`src/rtl/uart_program_loader_pkg.sv`:
```
// Shared ESFA definitions: instruction geometry, frame codes, loader FSM encoding
// and instruction field offsets used by the downstream executor.
package esfa_pkg;

    localparam int INSTR_WIDTH      = 56;
    localparam int INSTR_WORD_BYTES = 7;

    localparam logic [7:0] SYNC_CODE = 8'hA5;
    localparam logic [7:0] ACK_CODE  = 8'h06;
    localparam logic [7:0] NAK_CODE  = 8'h15;

    typedef enum logic [2:0] {
        ST_IDLE,
        ST_COUNT,
        ST_DATA,
        ST_CHECK,
        ST_REPLY
    } loader_state_e;

    // Instruction word field layout (LSB offsets and widths)
    localparam int FLD_INDEX_LSB    = 8;
    localparam int FLD_VALUE_LSB    = 16;
    localparam int FLD_META_LSB     = 24;
    localparam int FLD_IS_META_BIT  = 32;
    localparam int FLD_SELECTOR_LSB = 40;
    localparam int FLD_ASSERT_BIT   = 48;
    localparam int FLD_BYTE_W       = 8;

    function automatic logic [7:0] instr_field8(input logic [INSTR_WIDTH-1:0] w, input int lsb);
        return w[lsb +: FLD_BYTE_W];
    endfunction

endpackage

```
`src/rtl/uart_program_loader_if.sv`:
```
// Loader-side bundle: UART rx/tx handshake, instruction RAM port B and run-gating status.
interface uart_program_loader_if
    import esfa_pkg::*;
#(
    parameter int ADDR_WIDTH = 8
) ();

    logic                   rx_valid;
    logic [7:0]             rx_byte;
    logic                   tx_busy;
    logic                   tx_start;
    logic [7:0]             tx_data;
    logic                   mem_we;
    logic [ADDR_WIDTH-1:0]  mem_addr;
    logic [INSTR_WIDTH-1:0] mem_din;
    logic [ADDR_WIDTH-1:0]  highest_instruction;
    logic                   program_valid;
    logic                   load_done;
    logic                   load_error;
    logic                   busy;

    modport master (
        input  rx_valid, rx_byte, tx_busy,
        output tx_start, tx_data, mem_we, mem_addr, mem_din,
               highest_instruction, program_valid, load_done, load_error, busy
    );

    modport slave (
        output rx_valid, rx_byte, tx_busy,
        input  tx_start, tx_data, mem_we, mem_addr, mem_din,
               highest_instruction, program_valid, load_done, load_error, busy
    );

endinterface

```
`src/rtl/uart_program_loader_timeout.sv`:
```
// Inter-byte idle watchdog: reloads while cleared or disabled, counts down while
// enabled, and flags expiry on the cycle it would pass zero.
module loader_timeout #(
    parameter int unsigned CYCLES = 12000000
) (
    input  logic clk,
    input  logic rst,
    input  logic en_i,
    input  logic clr_i,
    output logic expire_o
);

    localparam int CW = (CYCLES > 2) ? $clog2(CYCLES) : 1;
    localparam logic [CW-1:0] LOAD = CW'(CYCLES - 1);

    logic [CW-1:0] cnt_q;

    always_ff @(posedge clk) begin
        if (rst || clr_i || !en_i) begin
            cnt_q <= LOAD;
        end else if (cnt_q != '0) begin
            cnt_q <= cnt_q - 1'b1;
        end
    end

    // A byte arriving in the expiry cycle wins over the timeout
    assign expire_o = en_i && !clr_i && (cnt_q == '0);

endmodule

```
`src/rtl/uart_program_loader.sv`:
```
// Frame receiver for the ESFA instruction RAM: SYNC, N, N*7 payload bytes, XOR check;
// packs little-endian 56-bit words, writes them out, and replies ACK/NAK.
module uart_program_loader
    import esfa_pkg::*;
#(
    parameter int          WORD_BYTES     = INSTR_WORD_BYTES,
    parameter int          ADDR_WIDTH     = 8,
    parameter logic [7:0]  SYNC_BYTE      = SYNC_CODE,
    parameter logic [7:0]  ACK_BYTE       = ACK_CODE,
    parameter logic [7:0]  NAK_BYTE       = NAK_CODE,
    parameter int unsigned TIMEOUT_CYCLES = 12000000
) (
    input  logic                   clk,
    input  logic                   rst,
    uart_program_loader_if.master  bus
);

    localparam int WW   = 8 * WORD_BYTES;
    localparam int IDXW = $clog2(WORD_BYTES);
    localparam logic [IDXW-1:0] LAST_IDX = IDXW'(WORD_BYTES - 1);

    loader_state_e         state_q;
    logic [IDXW-1:0]       idx_q;
    logic [ADDR_WIDTH-1:0] addr_q;
    logic [7:0]            n_q;
    logic [7:0]            chk_q;
    logic [WW-1:0]         asm_q;

    logic                  tx_start_q;
    logic [7:0]            tx_data_q;
    logic                  mem_we_q;
    logic [ADDR_WIDTH-1:0] mem_addr_q;
    logic [WW-1:0]         mem_din_q;
    logic [ADDR_WIDTH-1:0] highest_q;
    logic                  program_valid_q;
    logic                  load_done_q;
    logic                  load_error_q;

    logic                  tmr_en;
    logic                  expire;
    logic [WW-1:0]         asm_next;
    logic [ADDR_WIDTH-1:0] last_addr;

    assign tmr_en    = (state_q == ST_COUNT) || (state_q == ST_DATA) || (state_q == ST_CHECK);
    assign asm_next  = {bus.rx_byte, asm_q[WW-1:8]};
    assign last_addr = ADDR_WIDTH'(n_q) - ADDR_WIDTH'(1);

    loader_timeout #(
        .CYCLES (TIMEOUT_CYCLES)
    ) u_timeout (
        .clk      (clk),
        .rst      (rst),
        .en_i     (tmr_en),
        .clr_i    (bus.rx_valid),
        .expire_o (expire)
    );

    always_ff @(posedge clk) begin
        if (rst) begin
            state_q         <= ST_IDLE;
            idx_q           <= '0;
            addr_q          <= '0;
            n_q             <= '0;
            chk_q           <= '0;
            asm_q           <= '0;
            tx_start_q      <= 1'b0;
            tx_data_q       <= '0;
            mem_we_q        <= 1'b0;
            mem_addr_q      <= '0;
            mem_din_q       <= '0;
            highest_q       <= '0;
            program_valid_q <= 1'b0;
            load_done_q     <= 1'b0;
            load_error_q    <= 1'b0;
        end else begin
            mem_we_q    <= 1'b0;
            load_done_q <= 1'b0;
            tx_start_q  <= 1'b0;
            case (state_q)
                ST_IDLE: begin
                    if (bus.rx_valid && bus.rx_byte == SYNC_BYTE) begin
                        state_q         <= ST_COUNT;
                        program_valid_q <= 1'b0;
                        load_error_q    <= 1'b0;
                        idx_q           <= '0;
                        addr_q          <= '0;
                    end
                end
                ST_COUNT: begin
                    if (bus.rx_valid) begin
                        if (bus.rx_byte == 8'd0) begin
                            load_error_q <= 1'b1;
                            tx_data_q    <= NAK_BYTE;
                            state_q      <= ST_REPLY;
                        end else begin
                            n_q     <= bus.rx_byte;
                            chk_q   <= bus.rx_byte;
                            state_q <= ST_DATA;
                        end
                    end else if (expire) begin
                        load_error_q <= 1'b1;
                        state_q      <= ST_IDLE;
                    end
                end
                ST_DATA: begin
                    if (bus.rx_valid) begin
                        chk_q <= chk_q ^ bus.rx_byte;
                        asm_q <= asm_next;
                        if (idx_q == LAST_IDX) begin
                            mem_we_q   <= 1'b1;
                            mem_addr_q <= addr_q;
                            mem_din_q  <= asm_next;
                            addr_q     <= addr_q + 1'b1;
                            idx_q      <= '0;
                            if (addr_q == last_addr) begin
                                state_q <= ST_CHECK;
                            end
                        end else begin
                            idx_q <= idx_q + 1'b1;
                        end
                    end else if (expire) begin
                        load_error_q <= 1'b1;
                        state_q      <= ST_IDLE;
                    end
                end
                ST_CHECK: begin
                    if (bus.rx_valid) begin
                        state_q <= ST_REPLY;
                        if (bus.rx_byte == chk_q) begin
                            highest_q       <= ADDR_WIDTH'(n_q);
                            program_valid_q <= 1'b1;
                            load_done_q     <= 1'b1;
                            tx_data_q       <= ACK_BYTE;
                        end else begin
                            load_error_q <= 1'b1;
                            tx_data_q    <= NAK_BYTE;
                        end
                    end else if (expire) begin
                        load_error_q <= 1'b1;
                        state_q      <= ST_IDLE;
                    end
                end
                ST_REPLY: begin
                    // Incoming bytes are ignored until the reply has been handed off
                    if (!bus.tx_busy) begin
                        tx_start_q <= 1'b1;
                        state_q    <= ST_IDLE;
                    end
                end
                default: state_q <= ST_IDLE;
            endcase
        end
    end

    assign bus.tx_start            = tx_start_q;
    assign bus.tx_data             = tx_data_q;
    assign bus.mem_we              = mem_we_q;
    assign bus.mem_addr            = mem_addr_q;
    assign bus.mem_din             = mem_din_q;
    assign bus.highest_instruction = highest_q;
    assign bus.program_valid       = program_valid_q;
    assign bus.load_done           = load_done_q;
    assign bus.load_error          = load_error_q;
    assign bus.busy                = (state_q != ST_IDLE);

endmodule

```
`src/flat_wrapper.sv`:
```
// flat-port wrapper written by rule: the top's interface ports become plain ports
module uart_program_loader_flat import esfa_pkg::*;
#(
    parameter int          WORD_BYTES     = INSTR_WORD_BYTES,
    parameter int          ADDR_WIDTH     = 8,
    parameter logic [7:0]  SYNC_BYTE      = SYNC_CODE,
    parameter logic [7:0]  ACK_BYTE       = ACK_CODE,
    parameter logic [7:0]  NAK_BYTE       = NAK_CODE,
    parameter int unsigned TIMEOUT_CYCLES = 12000000
)
  (clk, rst, bus_rx_valid, bus_rx_byte, bus_tx_busy, bus_tx_start, bus_tx_data, bus_mem_we, bus_mem_addr, bus_mem_din, bus_highest_instruction, bus_program_valid, bus_load_done, bus_load_error, bus_busy);
  uart_program_loader_if #(.ADDR_WIDTH(ADDR_WIDTH)) bus_i ();
  input  logic clk;
  input  logic rst;
  input wire logic [$bits(bus_i.rx_valid)-1:0] bus_rx_valid;
  input wire logic [$bits(bus_i.rx_byte)-1:0] bus_rx_byte;
  input wire logic [$bits(bus_i.tx_busy)-1:0] bus_tx_busy;
  output wire logic [$bits(bus_i.tx_start)-1:0] bus_tx_start;
  output wire logic [$bits(bus_i.tx_data)-1:0] bus_tx_data;
  output wire logic [$bits(bus_i.mem_we)-1:0] bus_mem_we;
  output wire logic [$bits(bus_i.mem_addr)-1:0] bus_mem_addr;
  output wire logic [$bits(bus_i.mem_din)-1:0] bus_mem_din;
  output wire logic [$bits(bus_i.highest_instruction)-1:0] bus_highest_instruction;
  output wire logic [$bits(bus_i.program_valid)-1:0] bus_program_valid;
  output wire logic [$bits(bus_i.load_done)-1:0] bus_load_done;
  output wire logic [$bits(bus_i.load_error)-1:0] bus_load_error;
  output wire logic [$bits(bus_i.busy)-1:0] bus_busy;
  assign bus_i.rx_valid = bus_rx_valid;
  assign bus_i.rx_byte = bus_rx_byte;
  assign bus_i.tx_busy = bus_tx_busy;
  assign bus_tx_start = bus_i.tx_start;
  assign bus_tx_data = bus_i.tx_data;
  assign bus_mem_we = bus_i.mem_we;
  assign bus_mem_addr = bus_i.mem_addr;
  assign bus_mem_din = bus_i.mem_din;
  assign bus_highest_instruction = bus_i.highest_instruction;
  assign bus_program_valid = bus_i.program_valid;
  assign bus_load_done = bus_i.load_done;
  assign bus_load_error = bus_i.load_error;
  assign bus_busy = bus_i.busy;
  uart_program_loader #(.WORD_BYTES(WORD_BYTES), .ADDR_WIDTH(ADDR_WIDTH), .SYNC_BYTE(SYNC_BYTE), .ACK_BYTE(ACK_BYTE), .NAK_BYTE(NAK_BYTE), .TIMEOUT_CYCLES(TIMEOUT_CYCLES)) u_core (.clk(clk), .rst(rst), .bus(bus_i));
endmodule
```
`config.mk`:
```
export PLATFORM = ihp-sg13g2
export DESIGN_NAME = uart_program_loader_flat
export DESIGN_NICKNAME = d
export VERILOG_FILES = /design/src/rtl/uart_program_loader_pkg.sv /design/src/rtl/uart_program_loader_if.sv /design/src/rtl/uart_program_loader_timeout.sv /design/src/rtl/uart_program_loader.sv /design/src/flat_wrapper.sv
export SDC_FILE = /design/constraint.sdc
export NUM_CORES = 1
export LEC_CHECK = 0
export BUFFER_PORTS_ARGS = -buffer_cell sg13g2_buf_1
export CORE_MARGIN = 22
export CORE_UTILIZATION = 30
export DETAILED_ROUTE_END_ITERATION = 6
export SLEW_MARGIN = 10
export SYNTH_ARGS = -nofsm -noshare
export SYNTH_HDL_FRONTEND = slang
export SYNTH_HIERARCHICAL = 1
export SYNTH_SLANG_ARGS = --single-unit
```
`constraint.sdc`:
```
create_clock -name clk -period 1.7 [get_ports clk]
set_clock_uncertainty 0.15 [all_clocks]
set_input_delay 0.255 -clock clk [delete_from_list [all_inputs] [get_ports clk]]
set_output_delay 0.255 -clock clk [all_outputs]
set_load 0.01 [all_outputs]
```
`ihp-sg13g2_excerpts/config.mk`:
```
# Excerpt of ihp-sg13g2/config.mk
# The design's config.mk overrides what is set with ?=.
export DONT_USE_CELLS += \
sg13g2_lgcp_1 \
sg13g2_sighold \
sg13g2_slgcp_1 \
sg13g2_dfrbp_2
export MIN_ROUTING_LAYER    ?= Metal2
export MAX_ROUTING_LAYER    ?= Metal5
```
`ihp-sg13g2_excerpts/tech.lef`:
```
# Excerpt of ihp-sg13g2/lef/sg13g2_tech.lef
LAYER Metal2
  TYPE ROUTING ;
  DIRECTION VERTICAL ;
  PITCH 0.48 ;
  WIDTH 0.20 ;
END Metal2
LAYER Metal3
  TYPE ROUTING ;
  DIRECTION HORIZONTAL ;
  PITCH 0.42 ;
  WIDTH 0.20 ;
END Metal3
LAYER Metal4
  TYPE ROUTING ;
  DIRECTION VERTICAL ;
  PITCH 0.48 ;
  WIDTH 0.20 ;
END Metal4
LAYER Metal5
  TYPE ROUTING ;
  DIRECTION HORIZONTAL ;
  PITCH 0.42 ;
  WIDTH 0.20 ;
END Metal5
# Excerpt of ihp-sg13g2/lef/sg13g2_stdcell.lef
SITE CoreSite
  CLASS CORE ;
  SIZE 0.48 BY 3.78 ;
END CoreSite
```
`ihp-sg13g2_excerpts/setRC.tcl`:
```
# Excerpt of ihp-sg13g2/setRC.tcl
# Resistance in kohm and capacitance in pF, per um of wire. Final timing uses extracted values instead.
set_layer_rc -layer Metal2 -resistance 2.53519E-03 -capacitance 1.69121E-04
set_layer_rc -layer Metal3 -resistance 1.54329E-03 -capacitance 1.82832E-04
set_layer_rc -layer Metal4 -resistance 6.31424E-04 -capacitance 1.66454E-04
set_layer_rc -layer Metal5 -resistance 6.84051E-04 -capacitance 8.57431E-05
set_wire_rc -signal -resistance 2.07259E-03 -capacitance 1.73072E-04
set_wire_rc -clock -resistance 2.48603E-03 -capacitance 1.44812E-04
```
`ihp-sg13g2_excerpts/cells.lib`:
```
/* Parts of the Liberty data used for synthesis and timing (excerpt, values as in the source).
   Cells: for some kinds of gate, the type with the most instances after synthesis of run 1. Some
   cells of the worst setup path after layout of run 1 are included. Some of that path's arcs have
   their delay table, in full. The other tables are samples, cut to their first index points. Other
   cells, attributes and tables are omitted. */
/* ihp-sg13g2/lib/sg13g2_stdcell_typ_1p20V_25C.lib */
library (sg13g2_stdcell_typ_1p20V_25C) {
  delay_model : table_lookup;
  capacitive_load_unit (1,pf);
  leakage_power_unit : "1pW";
  time_unit : "1ns";
  voltage_unit : "1V";
  nom_temperature : 25;
  nom_voltage : 1.2;
  operating_conditions (sg13g2_stdcell_typ_1p20V_25C) {
    process : 1;
    temperature : 25;
    voltage : 1.2;
  }
  lu_table_template (TIMING_DELAY_7x7ds1) {
    variable_1 : input_net_transition;
    variable_2 : total_output_net_capacitance;
  }
  power_lut_template (passive_POWER_7x1ds1) {
    variable_1 : input_transition_time;
  }
  cell (sg13g2_a21oi_1) {
    area : 9.072;
    cell_leakage_power : 114.477;
    pin (Y) {
      direction : "output";
      function : "!((A1*A2)+B1)";
      max_capacitance : 0.3;
    }
    pin (A1) {
      direction : "input";
      capacitance : 0.00301392;
    }
    pin (A2) {
      direction : "input";
      capacitance : 0.00304949;
    }
    pin (B1) {
      direction : "input";
      capacitance : 0.00287829;
    }
  }
  cell (sg13g2_a21oi_2) {
    area : 14.5152;
    pin (Y) {
      direction : "output";
      function : "!((A1*A2)+B1)";
      max_capacitance : 0.6;
      timing () {
        related_pin : "A1";
        timing_sense : negative_unate;
        timing_type : combinational;
        cell_fall (TIMING_DELAY_7x7ds1) {
          index_1 ("0.0186, 0.0966, 0.174, 0.3294, 0.6408, 1.263, 2.5074");
          index_2 ("0.001, 0.0468, 0.078, 0.1296, 0.216, 0.36, 0.6");
          values ( \
            "0.0360945, 0.133629, 0.197825, 0.303535, 0.480483, 0.774502, 1.26474", \
            "0.0637239, 0.17566, 0.240317, 0.346135, 0.522742, 0.817585, 1.30751", \
            "0.0806653, 0.212489, 0.280869, 0.38807, 0.564745, 0.85905, 1.34941", \
            "0.103948, 0.270867, 0.350547, 0.467041, 0.647822, 0.942339, 1.43191", \
            "0.136403, 0.357858, 0.45845, 0.598073, 0.801582, 1.10925, 1.60085", \
            "0.179835, 0.48178, 0.614215, 0.795996, 1.04603, 1.40259, 1.93011", \
            "0.237309, 0.647697, 0.831107, 1.07427, 1.40553, 1.85557, 2.48591" \
          );
        }
      }
    }
    pin (A1) {
      direction : "input";
      capacitance : 0.00581304;
    }
    pin (A2) {
      direction : "input";
      capacitance : 0.00608028;
    }
    pin (B1) {
      direction : "input";
      capacitance : 0.00564011;
    }
  }
  cell (sg13g2_dfrbpq_1) {
    area : 48.9888;
    cell_leakage_power : 510.516;
    pin (Q) {
      direction : "output";
      function : "IQ";
      max_capacitance : 0.3;
    }
    pin (CLK) {
      direction : "input";
      capacitance : 0.00276968;
      internal_power () {
        rise_power (passive_POWER_7x1ds1) {
          index_1 ("0.0186, 0.0966");
          values ( \
            "0.0110468, 0.0106605" \
          );
        }
      }
    }
    pin (D) {
      direction : "input";
      capacitance : 0.00141962;
    }
    pin (RESET_B) {
      direction : "input";
      capacitance : 0.00508666;
    }
    ff (IQ,IQN) {
      clear : "RESET_B'";
      clocked_on : "CLK";
      next_state : "D";
    }
  }
  cell (sg13g2_nand2_1) {
    area : 7.2576;
    cell_leakage_power : 81.2456;
    pin (Y) {
      direction : "output";
      function : "!(A*B)";
      max_capacitance : 0.3;
    }
    pin (A) {
      direction : "input";
      capacitance : 0.00288593;
    }
    pin (B) {
      direction : "input";
      capacitance : 0.00297812;
    }
  }
  cell (sg13g2_nand3_1) {
    area : 9.072;
    pin (Y) {
      direction : "output";
      function : "!(A*B*C)";
      max_capacitance : 0.3;
      timing () {
        related_pin : "B";
        timing_sense : negative_unate;
        timing_type : combinational;
        cell_fall (TIMING_DELAY_7x7ds1) {
          index_1 ("0.0186, 0.0966, 0.174, 0.3294, 0.6408, 1.263, 2.5074");
          index_2 ("0.001, 0.0234, 0.039, 0.0648, 0.108, 0.18, 0.3");
          values ( \
            "0.0533148, 0.188643, 0.281644, 0.435409, 0.692412, 1.12095, 1.83511", \
            "0.0793009, 0.223065, 0.316535, 0.470481, 0.727995, 1.15692, 1.87092", \
            "0.0964369, 0.254611, 0.349713, 0.504202, 0.761771, 1.19054, 1.9057", \
            "0.119542, 0.308527, 0.411013, 0.569884, 0.82877, 1.25777, 1.97299", \
            "0.151558, 0.395689, 0.514605, 0.689952, 0.960926, 1.39386, 2.10871", \
            "0.19783, 0.52577, 0.675432, 0.886294, 1.19177, 1.65365, 2.38264", \
            "0.268195, 0.709684, 0.911292, 1.18024, 1.55747, 2.09096, 2.88425" \
          );
        }
      }
    }
    pin (A) {
      direction : "input";
      capacitance : 0.00287977;
    }
    pin (B) {
      direction : "input";
      capacitance : 0.00300949;
    }
    pin (C) {
      direction : "input";
      capacitance : 0.00297917;
    }
  }
}
```
Cells and area after synthesis of run 1, for the excerpt's cell types --
Instances and area:
- nand2_1 | number 256, area 1857.9 µm²
- dfrbpq_1 | number 182, area 8916.0 µm²
- a21oi_1 | number 161, area 1460.6 µm²
- nand3_1 | number 19, area 172.4 µm²
- a21oi_2 | number 1, area 14.5 µm²
- other types (33) | number 327, area 3409.2 µm²
- all cells | number 946, area 15830.6 µm²

Worst setup path after layout of run 1, arc by arc --
With extracted wires. A load is pins plus wire; the timer also models wire resistance, so a delay can differ from the table's value at that load.
Start of the path: path type input to register, input arrival 0.2550 ns
Arcs:
- dlygate4sd3_1 | arc A to X, transitions fall to fall, input wire delay 0.0000 ns, input transition 0.0001 ns, fanout 1, load capacitance 0.0105 pF, cell delay 0.3817 ns
- buf_1 | arc A to X, transitions fall to fall, input wire delay 0.0002 ns, input transition 0.0588 ns, fanout 6, load capacitance 0.0323 pF, cell delay 0.1452 ns
- nor4_2 | arc D to Y, transitions fall to rise, input wire delay 0.0005 ns, input transition 0.1057 ns, fanout 4, load capacitance 0.0253 pF, cell delay 0.2370 ns
- a21oi_2 | arc A1 to Y, transitions rise to fall, input wire delay 0.0003 ns, input transition 0.2647 ns, fanout 3, load capacitance 0.0093 pF, cell delay 0.1219 ns
- nand2_1 | arc B to Y, transitions fall to rise, input wire delay 0.0000 ns, input transition 0.0839 ns, fanout 4, load capacitance 0.0183 pF, cell delay 0.1084 ns
- buf_1 | arc A to X, transitions rise to rise, input wire delay 0.0002 ns, input transition 0.0941 ns, fanout 8, load capacitance 0.0421 pF, cell delay 0.1996 ns
- nand3_1 | arc B to Y, transitions rise to fall, input wire delay 0.0015 ns, input transition 0.1764 ns, fanout 1, load capacitance 0.0041 pF, cell delay 0.1186 ns
- a21oi_1 | arc A2 to Y, transitions fall to rise, input wire delay 0.0000 ns, input transition 0.0755 ns, fanout 1, load capacitance 0.0063 pF, cell delay 0.1074 ns
End of the path: data arrival time 1.6776 ns, data required time 1.7856 ns, slack 0.1080 ns

==> impl_metrics.py, run 1 <==
metrics = {
    "timing": {
        "rsz0062_at_grt": "no",
        "drv_fanout": 1,
        "tns_ns": 0,
        "relSlewSlack": 0.8745,
        "finalCritPeriodShare": 0.9365,
        "finalCriticalPeriod_ns": 1.592,
        "fin_ws_ns": 0.1080,
        "hold_viol_final": 0,
        "setup_violations": 0,
        "worst_slew_pin_slew_ns": 0.3147,
        "maxSlewViolCount": 0,
        "fmax_mhz": 628.1,
    },
    "die": {
        "num_io_pins": 98,
        "fp.dieW_um": 273.7,
        "tap_cells": 0,
        "core-area_um2": 52040,
        "die_h_um": 273.7,
        "rows": 60,
        "initial_utilization": 0.3042,
        "die-area_um2": 74920,
    },
    "clock_network": {
        "cts_hold_buf": 5,
        "clk_pin_slew_ns": 0.03,
        "htree_num_levels": 5,
        "cts_root_buf": "buf_8",
        "cts_buffers": 49,
        "cts_tree": "done",
        "clockBufferDepth": 3,
        "clock_latency_ns": 0.37,
        "ctsResizeCount": 0,
        "clkSinkCount": 182,
        "postCtsSetupBuffers": 0,
    },
    "power_and_ir_drop": {
        "p_per_area_nw_per_um2": 514.8,
        "peakVddDrop_v": 0.01710,
        "p_leak_uw": 2.111,
    },
    "detailed_routing": {
        "wl_per_cell_um": 24.12,
        "dr.pass1.iters": 4,
        "ant_nets": 0,
        "drc": 0,
        "viasPerCell": 5.407,
        "via_count": 7072,
        "drtIter0Drc": 317,
        "wirelength_um": 31550,
    },
    "critical_path": {
        "arrival_ns": 1.68,
        "worst-setup-path-type": "in2reg",
        "worstPathRequired_ns": 1.79,
        "cp-end-kind": "register",
        "r2r_slack_ns": 0.17,
        "worst_r2r_startpoint": "u_core/u_timeout/cnt_q[19]",
        "critPathMaxFanout": 8,
        "reg2reg_depth": 6,
        "cp-start-kind": "primary input",
        "r2r_end": "u_core/bus.load_error",
    },
    "final_layout": {
        "diodes": 0,
        "mostFrequentLayoutCells": "256 x nand2_1, 185 x buf_1, 182 x dfrbpq_1, 182 x tiehi, 161 x a21oi_1",
        "drive_gt1_frac": 0.05887,
        "nFillCells": 3309,
        "layout_commonest_cell": "nand2_1",
        "area_growth_pct": 23.32,
        "final_nets": 1312,
    },
    "flow_run": {
        "cap_violations": 0,
    },
    "logic_synthesis": {
        "ys_ff_latch": 182,
        "yosys.cell_types.count": 38,
        "ys.warnings.count": 5,
        "yosysSeqAreaShare": 0.5632,
        "syn-cell-area_um2": 15830,
        "syn_inst": 946,
        "avgSynthCellArea_um2": 16.73,
    },
    "placed_design": {
        "hpwl_um": 24570,
        "gp_congestion": 0.5078,
        "io_buffers": 93,
        "place_worst_setup_slack_ns": 0.08512,
    },
    "worst_hold_path": {
        "hp-class": "in2reg",
        "hold_path_end": "u_core/n_q[7]",
        "hold_depth": 3,
        "min-delay-start": "bus_rx_byte[7]",
    },
    "grt": {
        "antenna_found_initial": 0,
        "grt_max_degree": 17,
        "grt_pass1_wl_um": 49770,
        "grt_pass1_vias": 7416,
        "grt-ovfl-total": 0,
        "grt_usage": 0.05624,
    },
    "status": {
        "violations": "fanout limit",
        "outcome": "finished, violations left",
    },
}
## flip-flops by register name, summed over array words and instances, names as in the netlist
| signal | flops |
|---|---|
| u_core/bus.mem_din | 56 |
| u_core/bus.load_error | 1 |
| u_core/n_q | 8 |
| u_core/bus.highest_instruction | 8 |
| u_core/idx_q | 3 |
| u_core/chk_q | 8 |
| u_core/state_q | 3 |
| u_core/bus.tx_start | 1 |
| u_core/bus.load_done | 1 |
| u_core/bus.program_valid | 1 |
| u_core/bus.mem_addr | 8 |
| u_core/addr_q | 8 |
| u_core/bus.mem_we | 1 |
| u_core/asm_q | 48 |
| u_core/u_timeout/cnt_q | 24 |
| u_core/bus.tx_data | 3 |
## worst max-delay path by stage
stage	startpoint	to	slack [ns]	depth (start not counted)
floorplan	u_core/u_timeout/cnt_q[1]	u_core/bus.load_error	0.22	8
global placement	bus_rx_byte[7]	u_core/chk_q[2]	0.13	7
detailed placement	bus_rx_byte[7]	u_core/chk_q[2]	0.09	7
CTS	bus_rx_byte[0]	u_core/chk_q[2]	0.14	8
global route	u_core/state_q[1]	u_core/bus.mem_din[32]	0.03	7
finish	bus_rx_byte[6]	u_core/chk_q[2]	0.11	8
## where the power goes
group	total, uW	internal (uW)	switching [uW]
registers	5740	5740	1.27
clock network	4160	2810	1350
logic	144	33.0	111
## per-stage QoR
step / hold slack (ns) / total power (uW) / instance area (um2) / cells / utilization
6_report: 0.02589 / 10050 / 19520 / 1308 / 0.3752
5_1_grt: 0.01302 / 10350 / 19520 / 1308 / 0.3752
4_1_cts: 0.001454 / 10140 / 19520 / 1308 / 0.3752
3_5_place_dp: 0.1369 / 5924 / 17880 / 1244 / 0.3437
3_3_place_gp: 0.1351 / 5924 / 17880 / 1244 / 0.3437
2_1_floorplan: 0.1233 / 5893 / 17160 / 1129 / -
## Yosys cell counts, drive strengths merged
master    n  area [um2]
a221oi    1       14.52
nand3    19       172.4
o21ai    37       335.7
nand2   257        1869
and2      6       54.43
and3      2       25.40
a22oi     1       10.85
and4      3       43.55
nor4     13       196.0
nand3b    8       101.6
nor3     20       188.7
xor2     10       145.2
mux2     21       381.0
or2       6       54.43
nor2b    13       121.6
xnor2     4       58.06
tielo     1       7.258
inv      15       81.65
a21oi   162        1475
a21o      2       25.40
dfrbpq  182        8916
nand2b   16       145.2
tiehi     2       14.52
nand4     9       97.98
buf      88       861.8
or3       3       38.10
nor2     36       264.9
or4       9       130.6
## per-layer routing
layer    GRT usage  wire [um]  share of wire  vias up
Metal5           0          0              0        -
Metal4  0.00005699        499          0.016        0
Metal2      0.1384      16760           0.53     3144
Metal1           -          -              -     3827
Metal3     0.09132      14290           0.45      101
## cell families after synthesis
group           synth area share
mux                      0.02407
compound gates            0.1176
flops                     0.5632
buf+inv                  0.05960
other cells             0.001375
simple gates              0.2213
xor+xnor                 0.01284
## critical path, stage by stage
cell,delay [ns]
dlygate4sd3_1,0.38
buf_1,0.15
nor4_2,0.24
a21oi_2,0.12
nand2_1,0.11
buf_1,0.20
nand3_1,0.12
a21oi_1,0.11
## final cells by class
class / count / area [um2] / area share
Multi-Input combinational cell: 658 / 5949 / 0.3047
Clock inverter: 10 / 54.43 / 0.002788
Inverter: 15 / 81.65 / 0.004182
Clock buffer: 49 / 1504 / 0.07704
Tie cell: 186 / 1350 / 0.06915
Sequential cell: 182 / 8916 / 0.4567
Timing Repair Buffer: 208 / 1667 / 0.08541
Power figures use the tool's default switching activity.
==> run 2, diff against run 1 <==
--- a/config.mk
+++ b/config.mk
@@ -9,6 +9,7 @@
 export CORE_MARGIN = 22
 export CORE_UTILIZATION = 30
 export DETAILED_ROUTE_END_ITERATION = 6
+export GPL_TIMING_DRIVEN = 0
 export SLEW_MARGIN = 10
 export SYNTH_ARGS = -nofsm -noshare
 export SYNTH_HDL_FRONTEND = slang
==> run 2 against run 1 <==
Compared with the run above:
- the run still ends with fanout limit unresolved
- global-route usage is 0.71 points higher
- non-clock buffer count is 44 higher
- die area stayed put
- clock power is 1% higher
- sequential power hardly changed
- maximum frequency is 2.7% lower
- register-to-register slack worse by 0.11 ns
- core utilization is 1.2 points higher
- largest power group unchanged
- highest routed layer is now Metal5
==> impl_metrics.py, run 2 (same netlist as run 1, synthesis figures left out) <==
metrics = {
    "status": {
        "outcome": "finished, violations left",
        "violations": "fanout limit",
    },
    "timing": {
        "relSlewSlack": 0.8345,
        "tns_ns": 0,
        "maxSlewViolCount": 0,
        "hold_ws_ns": 0.09243,
        "hold_viol_final": 0,
        "rsz0062_at_grt": "yes",
        "worst_slew_pin_slew_ns": 0.4151,
        "fmax_mhz": 611.0,
        "drv_fanout": 1,
        "setup_violations": 0,
        "finalCriticalPeriod_ns": 1.637,
        "finalCritPeriodShare": 0.9628,
    },
    "placed_design": {
        "gp_congestion": 0.5026,
        "io_buffers": 85,
        "dp.cells": 1269,
        "hpwl_um": 27480,
    },
    "critical_path": {
        "arrival_ns": 1.75,
        "worst_r2r_startpoint": "u_core/u_timeout/cnt_q[8]",
        "worst-setup-path-type": "reg2reg",
        "cp-end-kind": "register",
        "cp-start-kind": "register",
        "slowest_stage": "dfrbpq_1",
        "crit_buf_inv": 3,
        "worstPathRequired_ns": 1.81,
        "crit_chain": "nor4_2 > nand4_1 > buf_4 > buf_16 > buf_2 > nor3_2 > nor3_1 > nor4_2 > mux2_1",
        "r2r_slack_ns": 0.06,
        "worst_path_largest_cell_delay_ns": 0.21,
        "r2r_end": "u_core/bus.load_error",
        "reg2reg_depth": 9,
        "critPathMaxFanout": 8,
        "crit_path_frequent_cell": "nor4_2",
        "path_delay_family": "simple AND/OR/NAND/NOR gates",
    },
    "grt": {
        "busiest_layer": "Metal2",
        "antenna_found_initial": 0,
        "grt_max_degree": 17,
        "grt-ovfl-total": 0,
        "grt_usage": 0.06334,
        "grt_pass1_vias": 7705,
        "metal2_usage": 0.1535,
        "grt_pass1_wl_um": 54530,
        "grt_use_metal3": 0.1044,
        "metal4_usage": 0.0004559,
    },
    "clock_network": {
        "clk_pin_slew_ns": 0.03,
        "clkSinkCount": 182,
        "cts_root_buf": "buf_8",
        "cts_tree": "done",
        "htree_num_levels": 5,
        "cts_buffers": 49,
        "clock_latency_ns": 0.38,
        "clockBufferDepth": 3,
    },
    "final_layout": {
        "instances_no_fill": 1352,
        "final_nets": 1356,
        "largest_reg_flops": 56,
        "diodes": 0,
        "mostFrequentLayoutCells": "256 x nand2_1, 182 x dfrbpq_1, 182 x tiehi, 177 x buf_1, 161 x a21oi_1",
        "drive_gt1_frac": 0.09615,
        "layout_commonest_cell": "nand2_1",
        "fin_util": 0.3871,
        "area_growth_pct": 27.23,
    },
    "die": {
        "rows": 60,
        "num_io_pins": 98,
        "initial_utilization": 0.3042,
        "tap_cells": 0,
        "fp.dieW_um": 273.7,
        "die-area_um2": 74920,
        "die_h_um": 273.7,
        "core-area_um2": 52040,
    },
    "detailed_routing": {
        "dr.pass1.iters": 5,
        "wl_metal3_um": 16260,
        "wl_per_cell_um": 26.53,
        "metal4_length_um": 960,
        "viasPerCell": 5.471,
        "wirelength_um": 35860,
        "ant_nets": 0,
        "drtIter0Drc": 282,
        "drc": 0,
        "via_count": 7397,
        "wl_metal2_um": 18630,
    },
    "power_and_ir_drop": {
        "p_leak_uw": 2.084,
        "p_per_area_nw_per_um2": 503.4,
        "peakVddDrop_v": 0.01197,
        "finalPower_uw": 10140,
    },
    "worst_hold_path": {
        "hold_depth": 4,
        "min-delay-start": "rst",
        "hold_path_end": "u_core/u_timeout/cnt_q[0]",
        "hp-class": "in2reg",
    },
    "flow_run": {
        "cap_violations": 0,
    },
}
## run 2: cell count changes in the layout (fill, tap and decap cells not counted), moves of 2 or more
cell           before  now
buf_2              10   42
buf_4               4   16
nor3_2              1    4
buf_1             185  177
nor3_1             19   16
nor2_2              1    3
dlygate4sd3_1       5   11
nor2_1             35   33
## run 2: repair_timing
action,CTS,global route
setup endpoints to repair,62,77
hold endpoints to repair,32,0
hold buffers,11,0
resized for setup,19,16
pin swaps,4,6
setup buffers,6,7
## run 2: worst max path at each step
stage                                    from                endpoint  cells past startpoint
floorplan           u_core/u_timeout/cnt_q[1]   u_core/bus.load_error                      8
global placement    u_core/u_timeout/cnt_q[1]   u_core/bus.load_error                      8
detailed placement          u_core/state_q[2]  u_core/bus.mem_din[52]                     12
CTS                         u_core/state_q[2]        u_core/asm_q[44]                     11
global route                u_core/state_q[2]  u_core/bus.mem_addr[2]                     12
finish              u_core/u_timeout/cnt_q[8]   u_core/bus.load_error                      9
## run 2: through the flow
step           worst slack (ns)  area [um2]
3_3_place_gp          -0.002964       17780
6_report                0.06332       20140
5_1_grt                -0.01848       20140
2_1_floorplan            0.2172       17160
4_1_cts                0.004982       20010
3_5_place_dp            -0.3768       18170
## run 2: report_power, final
| part | internal, uW | total, uW | switching [uW] |
|---|---|---|---|
| Sequential | 5740 | 5740 | 0.754 |
| Combinational | 44.1 | 174 | 130 |
| Clock | 2810 | 4220 | 1410 |
## run 2: area by class of cell
class	instances	area, um2
sequential	182	8916
timing repair buffer	164	1377
multi-input combinational	658	5995
tie	186	1350
clock inverter	10	54.43
buffer	88	863.7
inverter	15	81.65
fill	3287	31900
clock buffer	49	1504
## run 2: tightest hold or removal path, cell delays in order
cell and delay (ns):
buf_1 0.09, nor2_2 0.07, buf_1 0.10, nand2b_1 0.04
## run 2: per-layer routing
metal | up-vias | share of wire
Metal5 | - | 0.00045
Metal4 | 2 | 0.027
Metal3 | 150 | 0.45
Metal2 | 3317 | 0.52
Metal1 | 3928 | -
==> run 3, diff against run 2 <==
--- a/config.mk
+++ b/config.mk
@@ -8,6 +8,7 @@
 export BUFFER_PORTS_ARGS = -buffer_cell sg13g2_buf_1
 export CORE_MARGIN = 22
 export CORE_UTILIZATION = 30
+export CTS_BUF_LIST = sg13g2_buf_8
 export DETAILED_ROUTE_END_ITERATION = 6
 export GPL_TIMING_DRIVEN = 0
 export SLEW_MARGIN = 10
==> run 3 against run 2 <==
Compared with the run above:
- the run still ends with fanout limit unresolved
- register-to-register slack worse by 0.02 ns
- setup slack worse by 0.018 ns
- clock-buffer cell count stayed put
- sequential cell count stayed put
- hold slack worse by 0.065 ns
- via count is 1.3% lower
- design area is 2.3% lower
- core utilization is 0.89 points lower
- global-route usage is 0.13 points lower
- first-iteration DRC count is 18% higher
- critical path type unchanged
- critical endpoint unchanged
- highest routed layer is now Metal4
==> impl_metrics.py, run 3 (same netlist as run 1, synthesis figures left out) <==
metrics = {
    "status": {
        "outcome": "finished, violations left",
        "violations": "fanout limit",
    },
    "final_layout": {
        "area_growth_pct": 24.31,
        "drive_gt1_frac": 0.09510,
        "mostFrequentLayoutCells": "256 x nand2_1, 182 x tiehi, 181 x dfrbpq_1, 178 x buf_1, 161 x a21oi_1",
        "final_nets": 1350,
        "largest_reg_flops": 56,
        "instances_no_fill": 1346,
        "stdcell_area_um2": 19680,
        "layout_commonest_cell": "nand2_1",
        "diodes": 0,
        "fin_util": 0.3782,
    },
    "clock_network": {
        "clkSinkCount": 182,
        "clockBufferDepth": 3,
        "cts_root_buf": "buf_8",
        "clk_pin_slew_ns": 0.03,
        "cts_buffers": 49,
        "htree_num_levels": 5,
        "clock_latency_ns": 0.31,
        "cts_tree": "done",
    },
    "critical_path": {
        "path_delay_family": "simple AND/OR/NAND/NOR gates",
        "arrival_ns": 1.70,
        "worst_r2r_startpoint": "u_core/u_timeout/cnt_q[8]",
        "slowest_stage": "dfrbpq_1",
        "reg2reg_depth": 9,
        "r2r_end": "u_core/bus.load_error",
        "cp-end-kind": "register",
        "cp-start-kind": "register",
        "crit_buf_inv": 3,
        "worst-setup-path-type": "reg2reg",
        "worstPathRequired_ns": 1.75,
        "crit_chain": "nor4_2 > nand4_1 > buf_4 > buf_16 > buf_2 > nor3_2 > nor3_1 > nor4_1 > mux2_1",
        "worst_path_largest_cell_delay_ns": 0.21,
        "critPathMaxFanout": 8,
        "r2r_slack_ns": 0.05,
    },
    "detailed_routing": {
        "drc": 0,
        "wl_per_cell_um": 26.28,
        "dr.pass1.iters": 4,
        "ant_nets": 0,
        "drtIter0Drc": 334,
        "wirelength_um": 35380,
        "viasPerCell": 5.426,
        "via_count": 7304,
    },
    "grt": {
        "grt_pass1_vias": 7621,
        "grt_usage": 0.06203,
        "antenna_found_initial": 0,
        "grt-ovfl-total": 0,
        "grt_pass1_wl_um": 53640,
        "grt_max_degree": 17,
    },
    "die": {
        "tap_cells": 0,
        "initial_utilization": 0.3042,
        "die-area_um2": 74920,
        "rows": 60,
        "die_h_um": 273.7,
        "fp.dieW_um": 273.7,
        "num_io_pins": 98,
        "core-area_um2": 52040,
    },
    "timing": {
        "worst_slew_pin_slew_ns": 0.4368,
        "finalCriticalPeriod_ns": 1.655,
        "hold_ws_ns": 0.02770,
        "finalCritPeriodShare": 0.9735,
        "fmax_mhz": 604.2,
        "setup_violations": 0,
        "drv_fanout": 1,
        "maxSlewViolCount": 0,
        "rsz0062_at_grt": "yes",
        "hold_viol_final": 0,
        "relSlewSlack": 0.8258,
    },
    "power_and_ir_drop": {
        "p_per_area_nw_per_um2": 474.2,
        "peakVddDrop_v": 0.008990,
        "p_leak_uw": 2.101,
    },
    "placed_design": {
        "hpwl_um": 27480,
        "dp.cells": 1269,
        "gp_congestion": 0.5026,
        "placed_area_um2": 18170,
        "io_buffers": 85,
    },
    "worst_hold_path": {
        "min-delay-start": "bus_rx_byte[7]",
        "hp-class": "in2reg",
        "hold_depth": 3,
        "hold_path_end": "u_core/n_q[7]",
    },
    "flow_run": {
        "cap_violations": 0,
    },
}
[run 3: power breakdown]
group	switching [uW]	internal, uW	total, uW
Sequential	0.751	5740	5740
Combinational	126	35.5	161
Clock	1300	2130	3430
[run 3: layout make-up]
cell class | count | area [um2]
inverter | 15 | 81.65
fill | 3320 | 32360
multi-input combinational | 658 | 5973
clock buffer | 49 | 1156
tie | 186 | 1350
buffer | 88 | 878.2
sequential | 182 | 8918
timing repair buffer | 158 | 1268
clock inverter | 10 | 54.43
[run 3: layer usage]
layer	GRT usage	up-vias	wire [um]
Metal5	0	-	0
Metal4	0	0	662
Metal3	0.1006	99	15990
Metal2	0.1528	3294	18720
Metal1	-	3911	-
[run 3: worst max path at each step]
stage | startpoint | endpoint | slack (ns) | depth (start not counted)
2_1_floorplan | u_core/u_timeout/cnt_q[1] | u_core/bus.load_error | 0.22 | 8
3_3_place_gp | u_core/u_timeout/cnt_q[1] | u_core/bus.load_error | -0.003 | 8
3_5_place_dp | u_core/state_q[2] | u_core/bus.mem_din[52] | -0.38 | 12
4_1_cts | u_core/u_timeout/cnt_q[11] | u_core/bus.load_error | 0.003 | 9
5_1_grt | u_core/state_q[0] | u_core/u_timeout/cnt_q[1] | -0.07 | 9
6_report | u_core/u_timeout/cnt_q[8] | u_core/bus.load_error | 0.05 | 9
[run 3: repair_timing]
| item | CTS | global route |
|---|---|---|
| setup buffers | 5 | 9 |
| endpoints found under the hold margin | 11 | 0 |
| gates cloned | 0 | 0 |
| hold buffers | 4 | 0 |
| resized for setup | 17 | 16 |
| endpoints found under the setup margin | 65 | 79 |
| pin swaps | 4 | 6 |
[run 3: metrics by stage]
step,worst slack [ns],TNS (ns),power (uW)
2_1_floorplan,0.2172,0,5893
3_3_place_gp,-0.002964,-0.002964,5929
3_5_place_dp,-0.3768,-16.03,5941
4_1_cts,0.002841,0,9373
5_1_grt,-0.07025,-0.8149,9589
6_report,0.04502,0,9331
[run 3: worst min-delay path, stage by stage]
cell and delay [ns]:
buf_2 0.10, nand2_1 0.05, a21oi_1 0.05
